This run uses the IHP SG13G2 PDK with a modified .lib file. The gates' delay, capacitance and power values were changed, so the results differ from those of the original IHP SG13G2. The other PDK files (.lef, .gds, wire RC) are unchanged.

### src/rtl/rv32im_branch_unit.sv
// Execute-stage branch/jump resolver: captures control alongside the ALU, resolves
// one cycle later from the ALU's registered flags, and drives redirect, flush and link.
module rv32im_branch_unit #(
  parameter int XLEN         = 32,
  parameter int FLUSH_CYCLES = 2
) (
  input  logic            clk_i,
  input  logic            reset_ni,
  input  logic            data_ready_i,
  input  logic            is_branch_i,
  input  logic            is_jal_i,
  input  logic            is_jalr_i,
  input  logic [2:0]      funct3_i,
  input  logic [XLEN-1:0] pc_i,
  input  logic [XLEN-1:0] imm_i,
  input  logic            equal_i,
  input  logic            less_i,
  input  logic            less_signed_i,
  input  logic [XLEN-1:0] alu_result_i,
  output logic            jump_o,
  output logic [XLEN-1:0] jump_target_o,
  output logic [XLEN-1:0] link_o,
  output logic            trap_o,
  output logic            flush_o,
  output logic            busy_o
);

  typedef enum logic [1:0] {
    S_IDLE    = 2'd0,
    S_RESOLVE = 2'd1,
    S_FLUSH   = 2'd2
  } state_t;

  localparam logic [3:0] LP_FLUSH = 4'(FLUSH_CYCLES);

  state_t          r_state;
  state_t          w_state_next;
  logic [3:0]      r_cnt;

  logic            r_is_branch;
  logic            r_is_jal;
  logic            r_is_jalr;
  logic [2:0]      r_funct3;
  logic [XLEN-1:0] r_pc;
  logic [XLEN-1:0] r_imm;

  logic            r_jump;
  logic            r_trap;
  logic [XLEN-1:0] r_target;
  logic [XLEN-1:0] r_link;

  logic            w_new_jump;
  logic            w_is_jump;
  logic            w_cond;
  logic            w_taken;
  logic            w_can_accept;
  logic            w_capture;
  logic [XLEN-1:0] w_target;

  assign w_new_jump = is_branch_i | is_jal_i | is_jalr_i;
  assign w_is_jump  = r_is_jal | r_is_jalr;

  always_comb begin
    w_cond = 1'b0;
    case (r_funct3)
      3'b000:  w_cond = equal_i;
      3'b001:  w_cond = !equal_i;
      3'b100:  w_cond = less_signed_i;
      3'b101:  w_cond = !less_signed_i;
      3'b110:  w_cond = less_i;
      3'b111:  w_cond = !less_i;
      default: w_cond = 1'b0;
    endcase
  end

  assign w_taken = (r_state == S_RESOLVE) && (w_is_jump || (r_is_branch && w_cond));

  // JALR takes the ALU sum with bit 0 forced low; branches and JAL wrap freely.
  assign w_target = r_is_jalr ? (alu_result_i & ~XLEN'(1)) : (r_pc + r_imm);

  // A taken resolution squashes anything arriving in the same cycle.
  assign w_can_accept = (r_state == S_IDLE) || ((r_state == S_RESOLVE) && !w_taken);
  assign w_capture    = data_ready_i && w_can_accept && w_new_jump;

  always_ff @(posedge clk_i) begin
    if (!reset_ni) begin
      r_state <= S_IDLE;
    end else begin
      r_state <= w_state_next;
    end
  end

  always_comb begin
    w_state_next = r_state;
    case (r_state)
      S_IDLE: begin
        if (w_capture) w_state_next = S_RESOLVE;
      end
      S_RESOLVE: begin
        if (w_taken)        w_state_next = S_FLUSH;
        else if (w_capture) w_state_next = S_RESOLVE;
        else                w_state_next = S_IDLE;
      end
      S_FLUSH: begin
        if (r_cnt <= 4'd1) w_state_next = S_IDLE;
      end
      default: w_state_next = S_IDLE;
    endcase
  end

  always_comb begin
    flush_o = (r_state == S_FLUSH);
    busy_o  = (r_state != S_IDLE);
  end

  always_ff @(posedge clk_i) begin
    if (!reset_ni) begin
      r_cnt <= 4'd0;
    end else if (w_taken) begin
      r_cnt <= LP_FLUSH;
    end else if ((r_state == S_FLUSH) && (r_cnt != 4'd0)) begin
      r_cnt <= r_cnt - 4'd1;
    end
  end

  always_ff @(posedge clk_i) begin
    if (!reset_ni) begin
      r_is_branch <= 1'b0;
      r_is_jal    <= 1'b0;
      r_is_jalr   <= 1'b0;
      r_funct3    <= 3'd0;
      r_pc        <= '0;
      r_imm       <= '0;
    end else if (w_capture) begin
      r_is_branch <= is_branch_i;
      r_is_jal    <= is_jal_i;
      r_is_jalr   <= is_jalr_i;
      r_funct3    <= funct3_i;
      r_pc        <= pc_i;
      r_imm       <= imm_i;
    end
  end

  always_ff @(posedge clk_i) begin
    if (!reset_ni) begin
      r_jump   <= 1'b0;
      r_trap   <= 1'b0;
      r_target <= '0;
      r_link   <= '0;
    end else begin
      r_jump <= 1'b0;
      r_trap <= 1'b0;
      if (w_taken) begin
        // A misaligned target still loads the target and flushes, but traps instead.
        r_jump   <= !w_target[1];
        r_trap   <= w_target[1];
        r_target <= w_target;
        if (w_is_jump) r_link <= r_pc + XLEN'(4);
      end
    end
  end

  assign jump_o        = r_jump;
  assign trap_o        = r_trap;
  assign jump_target_o = r_target;
  assign link_o        = r_link;

  a_pulse_exclusive : assert property (@(posedge clk_i) disable iff (!reset_ni) !(jump_o && trap_o));

endmodule
### config.mk
export PLATFORM = ihp-sg13g2
export DESIGN_NAME = rv32im_branch_unit
export DESIGN_NICKNAME = d
export VERILOG_FILES = /design/src/rtl/rv32im_branch_unit.sv
export SDC_FILE = /design/constraint.sdc
export NUM_CORES = 1
export LEC_CHECK = 0
export BUFFER_PORTS_ARGS = -buffer_cell sg13g2_buf_4
export CORE_MARGIN = 25
export CORE_UTILIZATION = 55
export CTS_CLUSTER_DIAMETER = 200
export DETAILED_ROUTE_END_ITERATION = 10
export GPL_TIMING_DRIVEN = 0
export HOLD_SLACK_MARGIN = 0.15
export LIB_FILES = /design/modified/sg13g2_stdcell_typ_1p20V_25C.lib
export PLACE_DENSITY = 0.8
export SYNTH_ARGS = -nofsm -noshare
export SYNTH_HDL_FRONTEND = slang
export SYNTH_SLANG_ARGS = --single-unit
### constraint.sdc
create_clock -name clk_i -period 1.7 [get_ports clk_i]
set_input_delay 0.085 -clock clk_i [delete_from_list [all_inputs] [get_ports clk_i]]
set_output_delay 0.085 -clock clk_i [all_outputs]
set_load 0.05 [all_outputs]
### ihp-sg13g2_excerpts/config.mk
# From ihp-sg13g2/config.mk (excerpt)
# A value set with ?= is a default, which the design's own settings replace.
export DONT_USE_CELLS += \
sg13g2_lgcp_1 \
sg13g2_sighold \
sg13g2_slgcp_1 \
sg13g2_dfrbp_2
export MIN_ROUTING_LAYER    ?= Metal2
export MAX_ROUTING_LAYER    ?= Metal5
### ihp-sg13g2_excerpts/tech.lef
# From ihp-sg13g2/lef/sg13g2_tech.lef (excerpt)
LAYER Metal1
  TYPE ROUTING ;
  DIRECTION HORIZONTAL ;
  PITCH 0.42 ;
  WIDTH 0.16 ;
END Metal1
LAYER Metal2
  TYPE ROUTING ;
  DIRECTION VERTICAL ;
  PITCH 0.48 ;
  WIDTH 0.20 ;
END Metal2
LAYER Metal3
  TYPE ROUTING ;
  DIRECTION HORIZONTAL ;
  PITCH 0.42 ;
  WIDTH 0.20 ;
END Metal3
LAYER Metal4
  TYPE ROUTING ;
  DIRECTION VERTICAL ;
  PITCH 0.48 ;
  WIDTH 0.20 ;
END Metal4
LAYER Metal5
  TYPE ROUTING ;
  DIRECTION HORIZONTAL ;
  PITCH 0.42 ;
  WIDTH 0.20 ;
END Metal5
# From ihp-sg13g2/lef/sg13g2_stdcell.lef (excerpt)
SITE CoreSite
  CLASS CORE ;
  SIZE 0.48 BY 3.78 ;
END CoreSite
### ihp-sg13g2_excerpts/setRC.tcl
# From ihp-sg13g2/setRC.tcl (excerpt)
# kohm/um and pF/um, for estimates until the routed wires are extracted.
set_layer_rc -layer Metal2 -resistance 2.53519E-03 -capacitance 1.69121E-04
set_layer_rc -layer Metal3 -resistance 1.54329E-03 -capacitance 1.82832E-04
set_layer_rc -layer Metal4 -resistance 6.31424E-04 -capacitance 1.66454E-04
set_layer_rc -layer Metal5 -resistance 6.84051E-04 -capacitance 8.57431E-05
set_wire_rc -signal -resistance 2.07259E-03 -capacitance 1.73072E-04
set_wire_rc -clock -resistance 2.48603E-03 -capacitance 1.44812E-04
### ihp-sg13g2_excerpts/modified/cells.lib
/* modified .lib (not the original values) */
/* Excerpt of the modified library that the flow read. It holds, for a selection of cell families,
   the type with the most instances after synthesis of run 1. It also covers part of the worst setup
   path after layout of run 1. Delay tables are given for some arcs of that path, cut to the rows
   and columns near its slews and loads. Where several tables fit an arc's edges, the slowest sets
   its delay; tables that set no delay on this path are left out. Further tables are examples, with
   their first few index points only. Everything else is left out. */
/* /design/modified/sg13g2_stdcell_typ_1p20V_25C.lib (modified) */
library (sg13g2_stdcell_typ_1p20V_25C) {
  delay_model : table_lookup;
  capacitive_load_unit (1,pf);
  leakage_power_unit : "1pW";
  time_unit : "1ns";
  voltage_unit : "1V";
  nom_voltage : 1.2;
  power_lut_template (POWER_7x7ds1) {
    variable_1 : input_transition_time;
    variable_2 : total_output_net_capacitance;
  }
  lu_table_template (TIMING_DELAY_7x7ds1) {
    variable_1 : input_net_transition;
    variable_2 : total_output_net_capacitance;
  }
  power_lut_template (passive_POWER_7x1ds1) {
    variable_1 : input_transition_time;
  }
  cell (sg13g2_a21oi_1) {
    area : 9.072;
    cell_leakage_power : 54.949;
    pin (Y) {
      direction : "output";
      function : "!((A1*A2)+B1)";
      timing () {
        related_pin : "A2";
        timing_sense : negative_unate;
        timing_type : combinational;
        cell_rise (TIMING_DELAY_7x7ds1) {
          index_1 ("0.0186, 0.0966");
          index_2 ("0.001, 0.0234");
          values ( \
            "0.0329673, 0.111871", \
            "0.0498747, 0.131782" \
          );
        }
      }
      internal_power () {
        related_pin : "B1";
        rise_power (POWER_7x7ds1) {
          index_1 ("0.0186, 0.0966");
          index_2 ("0.001, 0.0234, 0.039");
          values ( \
            "0.00207249, 0.002486, 0.00244785", \
            "0.00201756, 0.00225601, 0.0023004" \
          );
        }
      }
    }
    pin (A1) {
      direction : "input";
      capacitance : 0.00316462;
    }
    pin (A2) {
      direction : "input";
      capacitance : 0.00320196;
    }
    pin (B1) {
      direction : "input";
      capacitance : 0.0030222;
    }
  }
  cell (sg13g2_and2_1) {
    area : 9.072;
    cell_leakage_power : 83.9421;
    pin (X) {
      direction : "output";
      function : "(A*B)";
    }
    pin (A) {
      direction : "input";
      capacitance : 0.00294937;
    }
    pin (B) {
      direction : "input";
      capacitance : 0.0029419;
    }
  }
  cell (sg13g2_and4_2) {
    area : 16.3296;
    pin (X) {
      direction : "output";
      function : "(A*B*C*D)";
      timing () {
        related_pin : "A";
        timing_sense : positive_unate;
        timing_type : combinational;
        cell_rise (TIMING_DELAY_7x7ds1) {
          index_1 ("0.0186, 0.0966");
          index_2 ("0.001, 0.0468");
          values ( \
            "0.115239, 0.195839", \
            "0.141123, 0.2219" \
          );
        }
      }
    }
    pin (A) {
      direction : "input";
      capacitance : 0.00275346;
    }
    pin (B) {
      direction : "input";
      capacitance : 0.00289139;
    }
    pin (C) {
      direction : "input";
      capacitance : 0.00288885;
    }
    pin (D) {
      direction : "input";
      capacitance : 0.00289664;
    }
  }
  cell (sg13g2_buf_1) {
    area : 7.2576;
    cell_leakage_power : 38.6109;
    pin (X) {
      direction : "output";
      function : "A";
    }
    pin (A) {
      direction : "input";
      capacitance : 0.00212759;
    }
  }
  cell (sg13g2_buf_2) {
    area : 9.072;
    pin (X) {
      direction : "output";
      function : "A";
      timing () {
        related_pin : "A";
        timing_sense : positive_unate;
        timing_type : combinational;
        cell_fall (TIMING_DELAY_7x7ds1) {
          index_1 ("0.0186, 0.0966");
          index_2 ("0.001, 0.0468");
          values ( \
            "0.0366286, 0.0735408", \
            "0.0583972, 0.0960894" \
          );
        }
      }
    }
    pin (A) {
      direction : "input";
      capacitance : 0.0024621;
    }
  }
  cell (sg13g2_dfrbpq_1) {
    area : 48.9888;
    cell_leakage_power : 326.73;
    pin (Q) {
      direction : "output";
      function : "IQ";
      timing () {
        related_pin : "CLK";
        timing_sense : non_unate;
        timing_type : rising_edge;
        cell_rise (TIMING_DELAY_7x7ds1) {
          index_1 ("0.0186, 0.0966");
          index_2 ("0.001, 0.0234");
          values ( \
            "0.131302, 0.186107", \
            "0.162862, 0.21815" \
          );
        }
      }
    }
    pin (CLK) {
      direction : "input";
      capacitance : 0.00271429;
      internal_power () {
        rise_power (passive_POWER_7x1ds1) {
          index_1 ("0.0186, 0.0966");
          values ( \
            "0.0152446, 0.0147115" \
          );
        }
      }
    }
    pin (D) {
      direction : "input";
      capacitance : 0.00139123;
    }
    pin (RESET_B) {
      direction : "input";
      capacitance : 0.00498493;
    }
    ff (IQ,IQN) {
      clear : "RESET_B'";
      clocked_on : "CLK";
      next_state : "D";
    }
  }
  cell (sg13g2_inv_1) {
    area : 5.4432;
    cell_leakage_power : 21.4211;
    pin (Y) {
      direction : "output";
      function : "!(A)";
      timing () {
        related_pin : "A";
        timing_sense : negative_unate;
        timing_type : combinational;
        cell_rise (TIMING_DELAY_7x7ds1) {
          index_1 ("0.0186, 0.0966, 0.174");
          index_2 ("0.001, 0.0234, 0.039");
          values ( \
            "0.0180969, 0.0747093, 0.112761", \
            "0.0350534, 0.112094, 0.151661", \
            "0.0435242, 0.141706, 0.185889" \
          );
        }
      }
    }
    pin (A) {
      direction : "input";
      capacitance : 0.00289612;
    }
  }
  cell (sg13g2_mux2_1) {
    area : 18.144;
    cell_leakage_power : 83.7553;
    pin (X) {
      direction : "output";
      function : "(!S*A0)+(S*A1)";
      timing () {
        related_pin : "A0";
        timing_sense : positive_unate;
        timing_type : combinational;
        cell_rise (TIMING_DELAY_7x7ds1) {
          index_1 ("0.0186, 0.0966, 0.174");
          index_2 ("0.001, 0.0234");
          values ( \
            "0.0583219, 0.110455", \
            "0.0845385, 0.136917", \
            "0.102379, 0.155416" \
          );
        }
      }
    }
    pin (A0) {
      direction : "input";
      capacitance : 0.00278055;
    }
    pin (A1) {
      direction : "input";
      capacitance : 0.00288461;
    }
    pin (S) {
      direction : "input";
      capacitance : 0.00505031;
    }
  }
  cell (sg13g2_nand2_1) {
    area : 7.2576;
    cell_leakage_power : 55.247;
    pin (Y) {
      direction : "output";
      function : "!(A*B)";
      internal_power () {
        related_pin : "B";
        rise_power (POWER_7x7ds1) {
          index_1 ("0.0186, 0.0966, 0.174");
          index_2 ("0.001, 0.0234");
          values ( \
            "0.00203324, 0.00218702", \
            "0.00187423, 0.00204513", \
            "0.00199549, 0.00198085" \
          );
        }
      }
    }
    pin (A) {
      direction : "input";
      capacitance : 0.00279935;
    }
    pin (B) {
      direction : "input";
      capacitance : 0.00288878;
    }
  }
  cell (sg13g2_nand3_1) {
    area : 9.072;
    pin (Y) {
      direction : "output";
      function : "!(A*B*C)";
      timing () {
        related_pin : "A";
        timing_sense : negative_unate;
        timing_type : combinational;
        cell_fall (TIMING_DELAY_7x7ds1) {
          index_1 ("0.0186, 0.0966");
          index_2 ("0.001, 0.0234");
          values ( \
            "0.0303114, 0.124368", \
            "0.0479002, 0.149786" \
          );
        }
      }
    }
    pin (A) {
      direction : "input";
      capacitance : 0.00279338;
    }
    pin (B) {
      direction : "input";
      capacitance : 0.00291921;
    }
    pin (C) {
      direction : "input";
      capacitance : 0.00288979;
    }
  }
  cell (sg13g2_nor2_1) {
    area : 7.2576;
    cell_leakage_power : 28.194;
    pin (Y) {
      direction : "output";
      function : "!(A+B)";
    }
    pin (A) {
      direction : "input";
      capacitance : 0.00340556;
    }
    pin (B) {
      direction : "input";
      capacitance : 0.00326935;
    }
  }
  cell (sg13g2_nor3_2) {
    area : 16.3296;
    pin (Y) {
      direction : "output";
      function : "!(A+B+C)";
      timing () {
        related_pin : "B";
        timing_sense : negative_unate;
        timing_type : combinational;
        cell_rise (TIMING_DELAY_7x7ds1) {
          index_1 ("0.0186, 0.0966");
          index_2 ("0.001, 0.0468");
          values ( \
            "0.0355836, 0.148167", \
            "0.049084, 0.164168" \
          );
        }
      }
    }
    pin (A) {
      direction : "input";
      capacitance : 0.00645085;
    }
    pin (B) {
      direction : "input";
      capacitance : 0.00644202;
    }
    pin (C) {
      direction : "input";
      capacitance : 0.00624047;
    }
  }
  cell (sg13g2_o21ai_1) {
    area : 9.072;
    cell_leakage_power : 87.3816;
    pin (Y) {
      direction : "output";
      function : "!((A1+A2)*B1)";
      timing () {
        related_pin : "A1";
        timing_sense : negative_unate;
        timing_type : combinational;
        cell_rise (TIMING_DELAY_7x7ds1) {
          index_1 ("0.0186, 0.0966, 0.174");
          index_2 ("0.001, 0.0234, 0.039");
          values ( \
            "0.0421101, 0.140885, 0.20852", \
            "0.0600694, 0.1613, 0.229113", \
            "0.0717469, 0.178772, 0.246833" \
          );
        }
      }
    }
    pin (A1) {
      direction : "input";
      capacitance : 0.00455159;
    }
    pin (A2) {
      direction : "input";
      capacitance : 0.00450981;
    }
    pin (B1) {
      direction : "input";
      capacitance : 0.004333;
    }
  }
  cell (sg13g2_or2_1) {
    area : 9.072;
    cell_leakage_power : 85.0223;
    pin (X) {
      direction : "output";
      function : "(A+B)";
      timing () {
        related_pin : "A";
        timing_sense : positive_unate;
        timing_type : combinational;
        cell_fall (TIMING_DELAY_7x7ds1) {
          index_1 ("0.0186, 0.0966");
          index_2 ("0.001, 0.0234, 0.039");
          values ( \
            "0.0732554, 0.124327, 0.152789", \
            "0.0964495, 0.148171, 0.176658" \
          );
        }
      }
    }
    pin (A) {
      direction : "input";
      capacitance : 0.0025675;
    }
    pin (B) {
      direction : "input";
      capacitance : 0.002389;
    }
  }
  cell (sg13g2_tiehi) {
    area : 7.2576;
    cell_leakage_power : 28.4524;
    pin (L_HI) {
      direction : "output";
      function : "1";
    }
  }
  cell (sg13g2_xnor2_1) {
    area : 14.5152;
    cell_leakage_power : 128.546;
    pin (Y) {
      direction : "output";
      function : "!(A^B)";
    }
    pin (A) {
      direction : "input";
      capacitance : 0.00663371;
    }
    pin (B) {
      direction : "input";
      capacitance : 0.00600421;
    }
  }
  cell (sg13g2_xor2_1) {
    area : 14.5152;
    pin (X) {
      direction : "output";
      function : "(A^B)";
      timing () {
        related_pin : "B";
        timing_sense : positive_unate;
        timing_type : combinational;
        when : "!A";
        cell_fall (TIMING_DELAY_7x7ds1) {
          index_1 ("0.0186, 0.0966");
          index_2 ("0.001, 0.0234, 0.039");
          values ( \
            "0.0647716, 0.113501, 0.141654", \
            "0.0897424, 0.139627, 0.168021" \
          );
        }
      }
    }
    pin (A) {
      direction : "input";
      capacitance : 0.00677942;
    }
    pin (B) {
      direction : "input";
      capacitance : 0.00606002;
    }
  }
}
Results with the modified .lib:
======== Use of the excerpt's cells after synthesis of run 1 ========
instances and area
  library cell                   number  total area (sq um)
  nand2_1                        152     1103.2
  dfrbpq_1                       142     6956.4
  a21oi_1                        142     1288.2
  o21ai_1                        92      834.6
  nor2_1                         86      624.2
  buf_1                          83      602.4
  xnor2_1                        50      725.8
  xor2_1                         39      566.1
  nand3_1                        34      308.4
  inv_1                          26      141.5
  and2_1                         23      208.7
  or2_1                          13      117.9
  mux2_1                         8       145.2
  buf_2                          2       18.1
  and4_2                         1       16.3
  nor3_2                         1       16.3
  tiehi                          1       7.3
  types not in the excerpt (16)  210     2418.2
  total                          1105    16098.8

======== Worst setup path after layout of run 1, arc by arc ========
Loads are pin plus wire capacitance. Wire resistance can move a delay away from a plain table lookup.
launch
  kind .................................... flip-flop to flip-flop
  launch clock arrival .................... 0.1977 ns
arcs
  library cell  pins      edge in and out  wire delay to the input (ns)  input transition (ns)  fanout  load capacitance (pF)  cell delay (ns)  output arrival (ns)
  dfrbpq_1      CLK to Q  rise to rise     0.0000                        0.0134                 1       0.0087                 0.1480           0.3458
  buf_8         A to X    rise to rise     0.0000                        0.0379                 2       0.0116                 0.0416           0.3875
  buf_4         A to X    rise to rise     0.0001                        0.0122                 8       0.0504                 0.0636           0.4512
  and4_1        A to X    rise to rise     0.0021                        0.0391                 1       0.0087                 0.1216           0.5749
  buf_4         A to X    rise to rise     0.0001                        0.0474                 4       0.0275                 0.0646           0.6396
  and4_2        A to X    rise to rise     0.0007                        0.0262                 2       0.0116                 0.1363           0.7766
  and4_1        B to X    rise to rise     0.0002                        0.0464                 1       0.0107                 0.1410           0.9177
  buf_4         A to X    rise to rise     0.0002                        0.0541                 4       0.0216                 0.0640           0.9819
  nand4_1       D to Y    rise to fall     0.0002                        0.0232                 1       0.0047                 0.0787           1.0609
  buf_2         A to X    fall to fall     0.0000                        0.0681                 2       0.0159                 0.0624           1.1234
  nor3_2        B to Y    fall to rise     0.0003                        0.0225                 2       0.0193                 0.0812           1.2049
  and4_1        A to X    rise to rise     0.0005                        0.0865                 1       0.0115                 0.1450           1.3505
  buf_8         A to X    rise to rise     0.0002                        0.0566                 5       0.0234                 0.0498           1.4005
  nand3_1       A to Y    rise to fall     0.0002                        0.0158                 2       0.0112                 0.0724           1.4731
  or2_1         A to X    fall to fall     0.0001                        0.0778                 1       0.0066                 0.1037           1.5768
  xor2_1        B to X    fall to fall     0.0000                        0.0297                 1       0.0074                 0.0823           1.6591
  a21oi_1       A2 to Y   fall to rise     0.0001                        0.0500                 1       0.0049                 0.0536           1.7129
end of the path
  arrival ................................. 1.7129 ns
  required time ........................... 1.7976 ns
  slack ................................... 0.0846 ns

Results with the modified .lib:
==> metrics.md, run 1 <==
| Metric | Value |
|---|---|
| Final Power | between 10 and 15 mW |
| Hold wc startpoint | pc_i[3] |
| CTS Sinks | between 100 and 150 |
| Yosys reg bits | between 100 and 150 |
| Hold Path Depth | 4 |
| Wirelength per Cell | about 28 µm |
| Residual DRC count | 0 |
| Commonest cells post-synth | 152 x nand2_1, 142 x a21oi_1, 142 x dfrbpq_1, 92 x o21ai_1, 86 x nor2_1 |
| Max-fanout violation count | 1 |
| Vias in the first global route | ~9400 |
| Synth Flop Type | dfrbpq_1 |
| Dpl ws | -0.110 ns |
| Metal3 Wirelength | 19.5 mm |
| Power Dens Cells | between 500 and 600 nW/µm² |
| Inserted Clock Buffers | about 50 |
| Largest net degree at the start of global routing | 17 |
| Final WS setup | about 0.085 ns |
| Footprint of the multi-input gates | between 7000 and 8000 µm² |
| Count leader, synth | nand2_1 |
| Layout net count | 1750 |
| ANT cells | 0 |
| Tapcell Cnt | 0 |
| CTS Root Cell | buf_8 |
| Worst Hold End | r_pc[3] |
| Fin. Hold Viols | 0 |
| Global-route wire length before repair | 69.4 mm |
| Layout cell share with drive strength beyond 1 | 15.5% |
| Syn Area/Cell | 14.6 µm² |
| Achievable Freq | 0.619 GHz |
| Yosys warnings | 1 |
| PortBufs | approximately 170 |
| Top cell type by total area after synthesis | dfrbpq_1 |
| Synth area leaders | dfrbpq_1 43%, a21oi_1 8.0%, nand2_1 6.9% |
| HPWL Detailed | 35.1 mm |
| CP Launch Type | flop |
| CP Launch Point | r_pc[2] |
| Critical Path End Type | flop |
| ANT nets after route | 0 |
| VDD IR max | 16.8 mV |
| Metal4 WL | roughly 3.6 mm |
| Worst Path Max Fanout | 8 |
| Crit Path Class | flop to flop |
| Worst-case clock skew | 0.00561 ns |
| Chip width | 221 µm |
| Total iterations of the first detailed-routing run | 5 |
| Die height | ~220 µm |
| FILL cells | between 1000 and 1500 |
| Final setup vio count | 0 |
| WL final | about 47 mm |
| Core footprint | between 20000 and 30000 µm² |
| Unrepaired setup endpoints after global routing | false |
| Register-to-Register Path Depth | 16 |
| R2r endpoint | link_o[29] |
| GRT Total Usage | 12.7% |
| Final setup TNS | 0 ns |
| Worst EP required | about 1.8 ns |
| H-tree levels | 5 |
| Clock buffer depth | 3 |
| IO Count | roughly 180 |
| Storage cell area | roughly 7000 µm² |
| WHS | between 0.2 and 0.25 ns |
| Outcome | finished with violations |
| Library cells used by synthesis | 33 |
| Clock latency on the worst-skew pair | roughly 0.2 ns |
| Post-Syn Area | about 16000 µm² |
| Vias | 9478 |
| Iter 0 DRT Violations | between 500 and 600 |
| Gp weighted congestion | 0.553 |
| Post-synthesis sequential area ratio | approximately 43% |
| Vias/cell | approximately 5.7 |
| Clock transition at the registers of the reported paths | around 0.010 ns |
| Overflow after GRT | 0 |
| Layout area overhead | 45.6% |
| RR Startpoint | r_pc[2] |
| DRT Metal2 WL | 23.8 mm |
| Initial antenna violation count | 0 |
| Hold WC Path Type | input port to flop |
| Starting Density | a little under three fifths |
| Slew headroom | about nine tenths |
| Die ar. | 48900 µm² |
| Tcrit/Tclk final | between 90% and 100% |
| Failing checks | fanout limit |
| CTS tree | done |
| R2R setup slack | roughly 0.085 ns |
| # rows | 44 |
| Arrival time of the worst setup path | 1.71 ns |
| Share of the synthesized area in the top cell type | 43.2% |
| Fin util | between 80 and 90% |
| Leakage | about 250 nW |
| Tmin final | about 1.6 ns |
| Cells after Synth | 1105 |
| Slew @ Worst Pin | between 0.2 and 0.25 ns |
| Count of pins over their slew limit | 0 |
| Max-Cap Viols | 0 |
layout by cell type (no fill, tap or decap), types with 13 or more instances in the layout:
master         instances
buf_4                186
nand2_1              152
buf_1                146
a21oi_1              142
dfrbpq_1             142
tiehi                142
dlygate4sd3_1        107
o21ai_1               92
nor2_1                86
nand2b_1              85
xnor2_1               50
buf_8                 49
inv_1                 40
xor2_1                39
nand3_1               34
nor3_1                29
and2_1                23
buf_16                17
nand4_1               14
or2_1                 13
worst max-delay path, stage by stage, from the launching register on:
cell      delay [ns]
dfrbpq_1        0.15
buf_8           0.04
buf_4           0.06
and4_1          0.12
buf_4           0.06
and4_2          0.14
and4_1          0.14
buf_4           0.06
nand4_1         0.08
buf_2           0.06
nor3_2          0.08
and4_1          0.15
buf_8           0.05
nand3_1         0.07
or2_1           0.10
xor2_1          0.08
a21oi_1         0.05
through the flow:
| step | area [µm²] | instances |
|---|---|---|
| floorplan | 17100 | 1246 |
| global placement | 19600 | 1419 |
| detailed placement | 20100 | 1479 |
| CTS | 23400 | 1652 |
| global route | 23400 | 1654 |
| finish | 23400 | 1654 |
cell type report:
type	count	area share, %
clock inverters	14	0.325
clock buffers	49	6.42
plain buffers	114	5.19
inverters	26	0.604
flip-flops and latches	142	29.7
repair buffers	345	20.2
tie cells	142	4.40
multi-input cells	822	33.2
logic make-up after synthesis:
| logic type | Yosys count | synth area share, % |
|---|---|---|
| flops | 142 | 43.2 |
| xor+xnor | 89 | 8.02 |
| other cells | 1 | 0.0451 |
| compound gates | 262 | 15.3 |
| simple gates | 463 | 24.0 |
| buf+inv | 140 | 8.44 |
| mux | 8 | 0.902 |
sequential cells by signal, indices dropped and copies added, names as in the netlist:
register and count:
r_is_branch 1, r_state 2, trap_o 1, r_imm 32, jump_o 1, r_funct3 3
link_o 32, r_is_jalr 1, r_pc 32, jump_target_o 32, r_cnt 4, r_is_jal 1
worst max-delay path by stage:
stage / end / slack, ns
global placement: link_o[29] / 0.0005
finish: link_o[29] / 0.08
CTS: link_o[29] / 0.04
detailed placement: link_o[29] / -0.11
global route: link_o[29] / 0.005
floorplan: link_o[29] / 0.16
per-layer routing:
metal / global-route usage, % / up-vias / share of wire [%]
Metal2: 31.9 / 4327 / 51
Metal1: - / 4723 / -
Metal5: 0 / - / 0.079
Metal3: 18.9 / 425 / 41
Metal4: 1.56 / 3 / 7.7
power by group:
| group | switching [mW] | internal, mW |
|---|---|---|
| Clock | 1.23 | 3.22 |
| Combinational | 0.799 | 0.791 |
| Sequential | 0.0594 | 6.56 |
| Total | 2.09 | 10.6 |
timing repair:
item / in CTS / in global routing
endpoints found under the setup margin: 6 / 1
gates resized for setup: 1 / 1
hold buffers: 107 / 0
pin swaps: 1 / 6
setup buffers: 3 / 1
hold endpoints to repair: 107 / 0
Note: power is estimated with default switching activity, not from simulation.
==> run 2, diff against run 1 <==
--- a/config.mk
+++ b/config.mk
@@ -6,7 +6,6 @@
 export NUM_CORES = 1
 export LEC_CHECK = 0
 export BUFFER_PORTS_ARGS = -buffer_cell sg13g2_buf_4
-export CORE_MARGIN = 25
 export CORE_UTILIZATION = 55
 export CTS_CLUSTER_DIAMETER = 200
 export DETAILED_ROUTE_END_ITERATION = 10
Results with the modified .lib:
==> metrics.md, run 2 (synthesis results as in run 1) <==
| Metric | Value |
|---|---|
| Outcome | finished with violations |
| Failing checks | fanout limit |
| Crit Path Class | flop to flop |
| CP Launch Type | flop |
| Vias in the first global route | around 9400 |
| Hold WC Path Type | input port to flop |
| Tmin final | approximately 1.6 ns |
| Worst-case clock skew | about 0.0044 ns |
| Initial antenna violation count | 0 |
| Final Cell Area | 23400 µm² |
| Fin util | ~83% |
| Wirelength per Cell | 27.8 µm |
| Achievable Freq | between 0.6 and 0.7 GHz |
| Most frequent cells in the layout | 185 x buf_4, 152 x nand2_1, 145 x buf_1 |
| Iter 0 DRT Violations | slightly below 800 |
| Clock buffer depth | 3 |
| Final setup vio count | 0 |
| Worst path cell trace | buf_8 -> buf_2 -> and4_1 -> buf_4 -> and4_2 -> and4_1 -> buf_4 -> nand4_1 -> buf_2 -> nor3_2 -> and4_1 -> buf_8 -> nand3_1 -> or2_1 -> xor2_1 -> a21oi_1 |
| Critical Path End Type | flop |
| Slew headroom | 91.4% |
| Power Dens Cells | between 500 and 600 nW/µm² |
| Slew @ Worst Pin | roughly 0.22 ns |
| Dpl cell area | about 20000 µm² |
| Layout cell share with drive strength beyond 1 | around 16% |
| Largest net degree at the start of global routing | 17 |
| Worst Path Max Fanout | 8 |
| Residual DRC count | 0 |
| CTS tree | done |
| Vias/cell | between 5 and 6 |
| Largest delay share family, worst path | simple AND/OR/NAND/NOR gates |
| IO Count | ~180 |
| WL final | approximately 46 mm |
| HPWL Detailed | between 30 and 40 mm |
| Fin. Hold Viols | 0 |
| Vias | ~9600 |
| Chip width | just over 200 µm |
| Worst EP required | 1.80 ns |
| Clock latency on the worst-skew pair | roughly 0.20 ns |
| Die height | approximately 200 µm |
| # rows | 44 |
| RR Startpoint | r_pc[2] |
| Global-route wire length before repair | around 69 mm |
| Layout area overhead | 45.6% |
| Tapcell Cnt | 0 |
| Register-to-Register Path Depth | 16 |
| PortBufs | approximately 170 |
| Buffers & Inverters on Critical Path | 6 |
| ANT cells | 0 |
| VDD IR max | 11.2 mV |
| Arrival time of the worst setup path | between 1.5 and 2 ns |
| Overflow after GRT | 0 |
| Max-Cap Viols | 0 |
| Levels on crit path | 16 |
| Hold Path Depth | 4 |
| Worst path max stage delay | around 0.17 ns |
| Max-fanout violation count | 1 |
| GRT Total Usage | 14.5% |
| H-tree levels | 5 |
| Clock transition at the registers of the reported paths | 0.01 ns |
| Inserted Clock Buffers | 49 |
| Die ar. | about 42000 µm² |
| Gp weighted congestion | between 0.5 and 0.6 |
| Leakage | about 250 nW |
| Unrepaired setup endpoints after global routing | false |
| Layout net count | about 1800 |
| Total iterations of the first detailed-routing run | 5 |
| CP most frequent cell | and4_1 |
| CP Launch Point | r_pc[2] |
| Slowest cell on crit path | and4_2 |
| Hold wc startpoint | pc_i[11] |
| Count of pins over their slew limit | 0 |
| CTS Sinks | roughly 140 |
| ANT nets after route | 0 |
| Starting Density | between 50% and 60% |
| CTS Root Cell | buf_8 |
| Tcrit/Tclk final | approximately 95% |
| Core footprint | about 28000 µm² |
| Most common cell after layout, fill and taps aside | buf_4 |
## run 2: cell type report
cell class / count / area (µm²)
multi-input cells: 822 / 7780
clock inverters: 14 / 76.2
plain buffers: 114 / 1220
flip-flops and latches: 142 / 6960
clock buffers: 49 / 1500
inverters: 26 / 142
fillers: 1084 / 4900
tie cells: 142 / 1030
repair buffers: 345 / 4740
## run 2: where the power goes
group          switching (mW)  internal, mW  total [mW]
Clock                    1.25          3.22        4.47
Sequential             0.0584          6.56        6.62
Combinational           0.807         0.790        1.60
## run 2: what timing repair did
item / in CTS / in global routing
setup buffers: 3 / 0
endpoints found under the setup margin: 6 / 3
pin swaps: 1 / 1
hold buffers: 108 / 0
endpoints found under the hold margin: 108 / 0
resized for setup: 0 / 1
## run 2: routing by layer
metal	share of wire, %	wire length [µm]	global-route usage [%]	vias to the layer above
Metal4	7.6	3490	1.21	0
Metal5	0	0	0	-
Metal3	43	19700	22.1	451
Metal2	50	22900	36.4	4390
Metal1	-	-	-	4719
## run 2: worst register-to-register path: cells and delay by family, from the launching register on
kind                   cells  stage delay [ns]
AO/OA/AOI/OAI              1             0.04
XOR/XNOR                   1             0.08
buffers and inverters      6             0.35
flip-flops                 1             0.15
AND/OR/NAND/NOR            8             0.90
## run 2: path summary, 6_finish.rpt
check	end	slack, ns
setup / recovery	link_o[29]	0.08
hold / removal	r_pc[11]	0.22
setup reg to reg	link_o[29]	0.08
hold reg to reg	jump_target_o[11]	0.22
## run 2: per-stage QoR
| step | setup WS, ns | hold WS, ns | power [mW] | TNS [ns] | cells |
|---|---|---|---|---|---|
| floorplan | 0.161 | 0.156 | 7.51 | 0 | 1246 |
| global placement | -0.00369 | 0.193 | 7.93 | -0.00369 | 1419 |
| detailed placement | -0.122 | 0.195 | 8.02 | -0.286 | 1480 |
| CTS | 0.0170 | 0.196 | 12.6 | 0 | 1654 |
| global route | 0.0139 | 0.198 | 13.0 | 0 | 1654 |
| finish | 0.0792 | 0.215 | 12.7 | 0 | 1654 |
==> run 3, diff against run 2 <==
--- a/config.mk
+++ b/config.mk
@@ -5,6 +5,7 @@
 export SDC_FILE = /design/constraint.sdc
 export NUM_CORES = 1
 export LEC_CHECK = 0
+export ABC_AREA = 1
 export BUFFER_PORTS_ARGS = -buffer_cell sg13g2_buf_4
 export CORE_UTILIZATION = 55
 export CTS_CLUSTER_DIAMETER = 200
@@ -12,7 +13,7 @@
 export GPL_TIMING_DRIVEN = 0
 export HOLD_SLACK_MARGIN = 0.15
 export LIB_FILES = /design/modified/sg13g2_stdcell_typ_1p20V_25C.lib
-export PLACE_DENSITY = 0.8
+export PLACE_DENSITY = 0.81
 export SYNTH_ARGS = -nofsm -noshare
 export SYNTH_HDL_FRONTEND = slang
 export SYNTH_SLANG_ARGS = --single-unit
Results with the modified .lib:
==> metrics.md, run 3 <==
| Metric | Value |
|---|---|
| Critical Path End Type | flop |
| Clock buffer depth | 3 |
| Die height | 196 µm |
| Outcome | finished with violations |
| Starting Density | roughly 56% |
| Post-Syn Area | between 10000 and 15000 µm² |
| Layout area overhead | 56.6% |
| DRT Metal2 WL | roughly 22 mm |
| Initial antenna violation count | 0 |
| R2R setup slack | -0.10 ns |
| Tmin final | 1.80 ns |
| Post-synthesis sequential area ratio | 48.7% |
| Gp weighted congestion | between 0.5 and 0.6 |
| GRT Total Usage | 15.4% |
| H-tree levels | 5 |
| Clock transition at the registers of the reported paths | 0.02 ns |
| Footprint of the multi-input gates | between 6000 and 7000 µm² |
| CP Launch Type | flop |
| Worst Path Max Fanout | 4 |
| Most common cell after layout, fill and taps aside | buf_4 |
| Synth area leaders | dfrbpq_1 49%, a21oi_1 10%, o21ai_1 8.8% |
| Chip width | ~200 µm |
| Power Dens Cells | 589 nW/µm² |
| IO Count | around 180 |
| Vias | 9329 |
| Top cell type by total area after synthesis | dfrbpq_1 |
| Global-route wire length before repair | ~66 mm |
| HPWL Detailed | approximately 29 mm |
| Slew @ Worst Pin | between 0.2 and 0.25 ns |
| WL final | around 45 mm |
| Vias in the first global route | between 8000 and 9000 |
| Slew headroom | between 90 and 100% |
| Wirelength per Cell | 28.0 µm |
| Post-placement cell count | around 1300 |
| Synth Flop Type | dfrbpq_1 |
| Layout cell share with drive strength beyond 1 | between 10% and 20% |
| FILL cells | 815 |
| Failing checks | fanout limit, setup timing |
| CTS tree | done |
| Crit Path Class | flop to flop |
| Syn Area/Cell | between 10 and 15 µm² |
| CTS Root Cell | buf_8 |
| Max-fanout violation count | 1 |
| Final Power | 13.2 mW |
| Commonest cells post-synth | 158 x a21oi_1, 142 x dfrbpq_1, 139 x o21ai_1, 133 x inv_1, 112 x nor2_1 |
| Storage cell area | 6960 µm² |
| Worst-case clock skew | 0.00591 ns |
| Achievable Freq | ~0.55 GHz |
| Clock latency on the worst-skew pair | around 0.20 ns |
| Tcrit/Tclk final | 106% |
| Slowest cell on crit path | dfrbpq_2 |
| ANT nets after route | 0 |
| Hold WC Path Type | input port to flop |
| Final WS setup | -0.102 ns |
| Inserted Clock Buffers | 49 |
| Yosys reg bits | 142 |
| Library cells used by synthesis | 27 |
| Core footprint | between 20000 and 30000 µm² |
| Worst EP required | 1.80 ns |
| Layout net count | between 1500 and 2000 |
| Yosys warnings | 1 |
| Total iterations of the first detailed-routing run | 5 |
| Worst path max stage delay | ~0.15 ns |
| Count leader, synth | a21oi_1 |
| Share of the synthesized area in the top cell type | between 40% and 50% |
| Max-Cap Viols | 0 |
| PortBufs | between 150 and 200 |
| Iter 0 DRT Violations | approximately 770 |
| CP most frequent cell | nor2_2 |
| Metal3 Wirelength | around 17 mm |
| CTS Sinks | 142 |
| Largest net degree at the start of global routing | 17 |
| Residual DRC count | 0 |
| Tapcell Cnt | 0 |
| Fin cells | between 1500 and 2000 |
| Count of pins over their slew limit | 0 |
| Final setup vio count | 4 |
| Leakage | a little under 200 nW |
| Fin. Hold Viols | 0 |
| VDD IR max | 8.04 mV |
| Dpl ws | -0.205 ns |
| Most frequent cells in the layout | 177 x buf_4, 168 x buf_1, 156 x a21oi_1, 145 x inv_1, 142 x tiehi |
| Arrival time of the worst setup path | 1.90 ns |
| Metal4 WL | just over 5 mm |
| # rows | 42 |
| Cells after Synth | ~1000 |
| Die ar. | slightly below 40000 µm² |
| Overflow after GRT | 0 |
| Unrepaired setup endpoints after global routing | true |
| Vias/cell | between 5 and 6 |
| ANT cells | 0 |
-- run 3: report_power, final --
part	total, mW	switching (mW)	internal, mW
Sequential	6.82	0.111	6.71
Clock	4.48	1.25	3.22
Combinational	1.86	1.02	0.842
-- run 3: per-stage QoR --
step	area (µm²)	hold WS, ns	TNS (ns)	utilization (%)
after global placement	17800	0.196	-0.337	69.8
after CTS	22100	0.201	-0.219	86.8
final	22400	0.222	-0.294	87.6
after detailed placement	18100	0.197	-0.711	71.0
after global routing	22400	0.208	-0.994	87.6
after floorplan	15300	0.157	0	-
-- run 3: final timing paths --
kind,cells past startpoint,start,end
min reg2reg,1,jump_target_o[15],jump_target_o[15]
max reg2reg,35,r_pc[3],link_o[31]
max,35,r_pc[3],link_o[31]
min,4,imm_i[15],r_imm[15]
-- run 3: cell type report --
class,count,share of cell area [%]
Multi-Input combinational cell,647,27.8
Tie cell,142,4.61
Clock inverter,14,0.341
Timing Repair Buffer,410,23.6
Clock buffer,49,6.73
Inverter,140,3.48
Sequential cell,142,31.1
Buffer,62,2.28
-- run 3: layer usage --
layer   track usage, %  share of wire (%)  up-vias
Metal5               0               0.17        -
Metal4            1.91                 11        8
Metal3            20.9                 39      620
Metal2            41.3                 50     4310
Metal1               -                  -     4391
-- run 3: worst max-delay path, delay by kind of cell, from the launching register on --
kind,cells,cell delay (ns)
AOI/OAI and AO/OA,1,0.05
xor gates and xnor gates,1,0.07
buffers and inverters,10,0.40
DFF,1,0.15
and+or+nand+nor,23,1.01
-- run 3: repair_timing --
item,4_1_cts,5_1_grt
endpoints found under the setup margin,10,18
resized for setup,6,44
pin swaps,12,14
endpoints found under the hold margin,106,0
hold buffers,114,0
setup buffers,77,31
-- run 3: logic make-up after synthesis --
group	count (synthesis)	synth area share [%]
xor+xnor	57	5.80
flops	142	48.7
compound gates	323	21.2
simple gates	267	15.3
buf+inv	202	9.00
other cells	1	0.0508
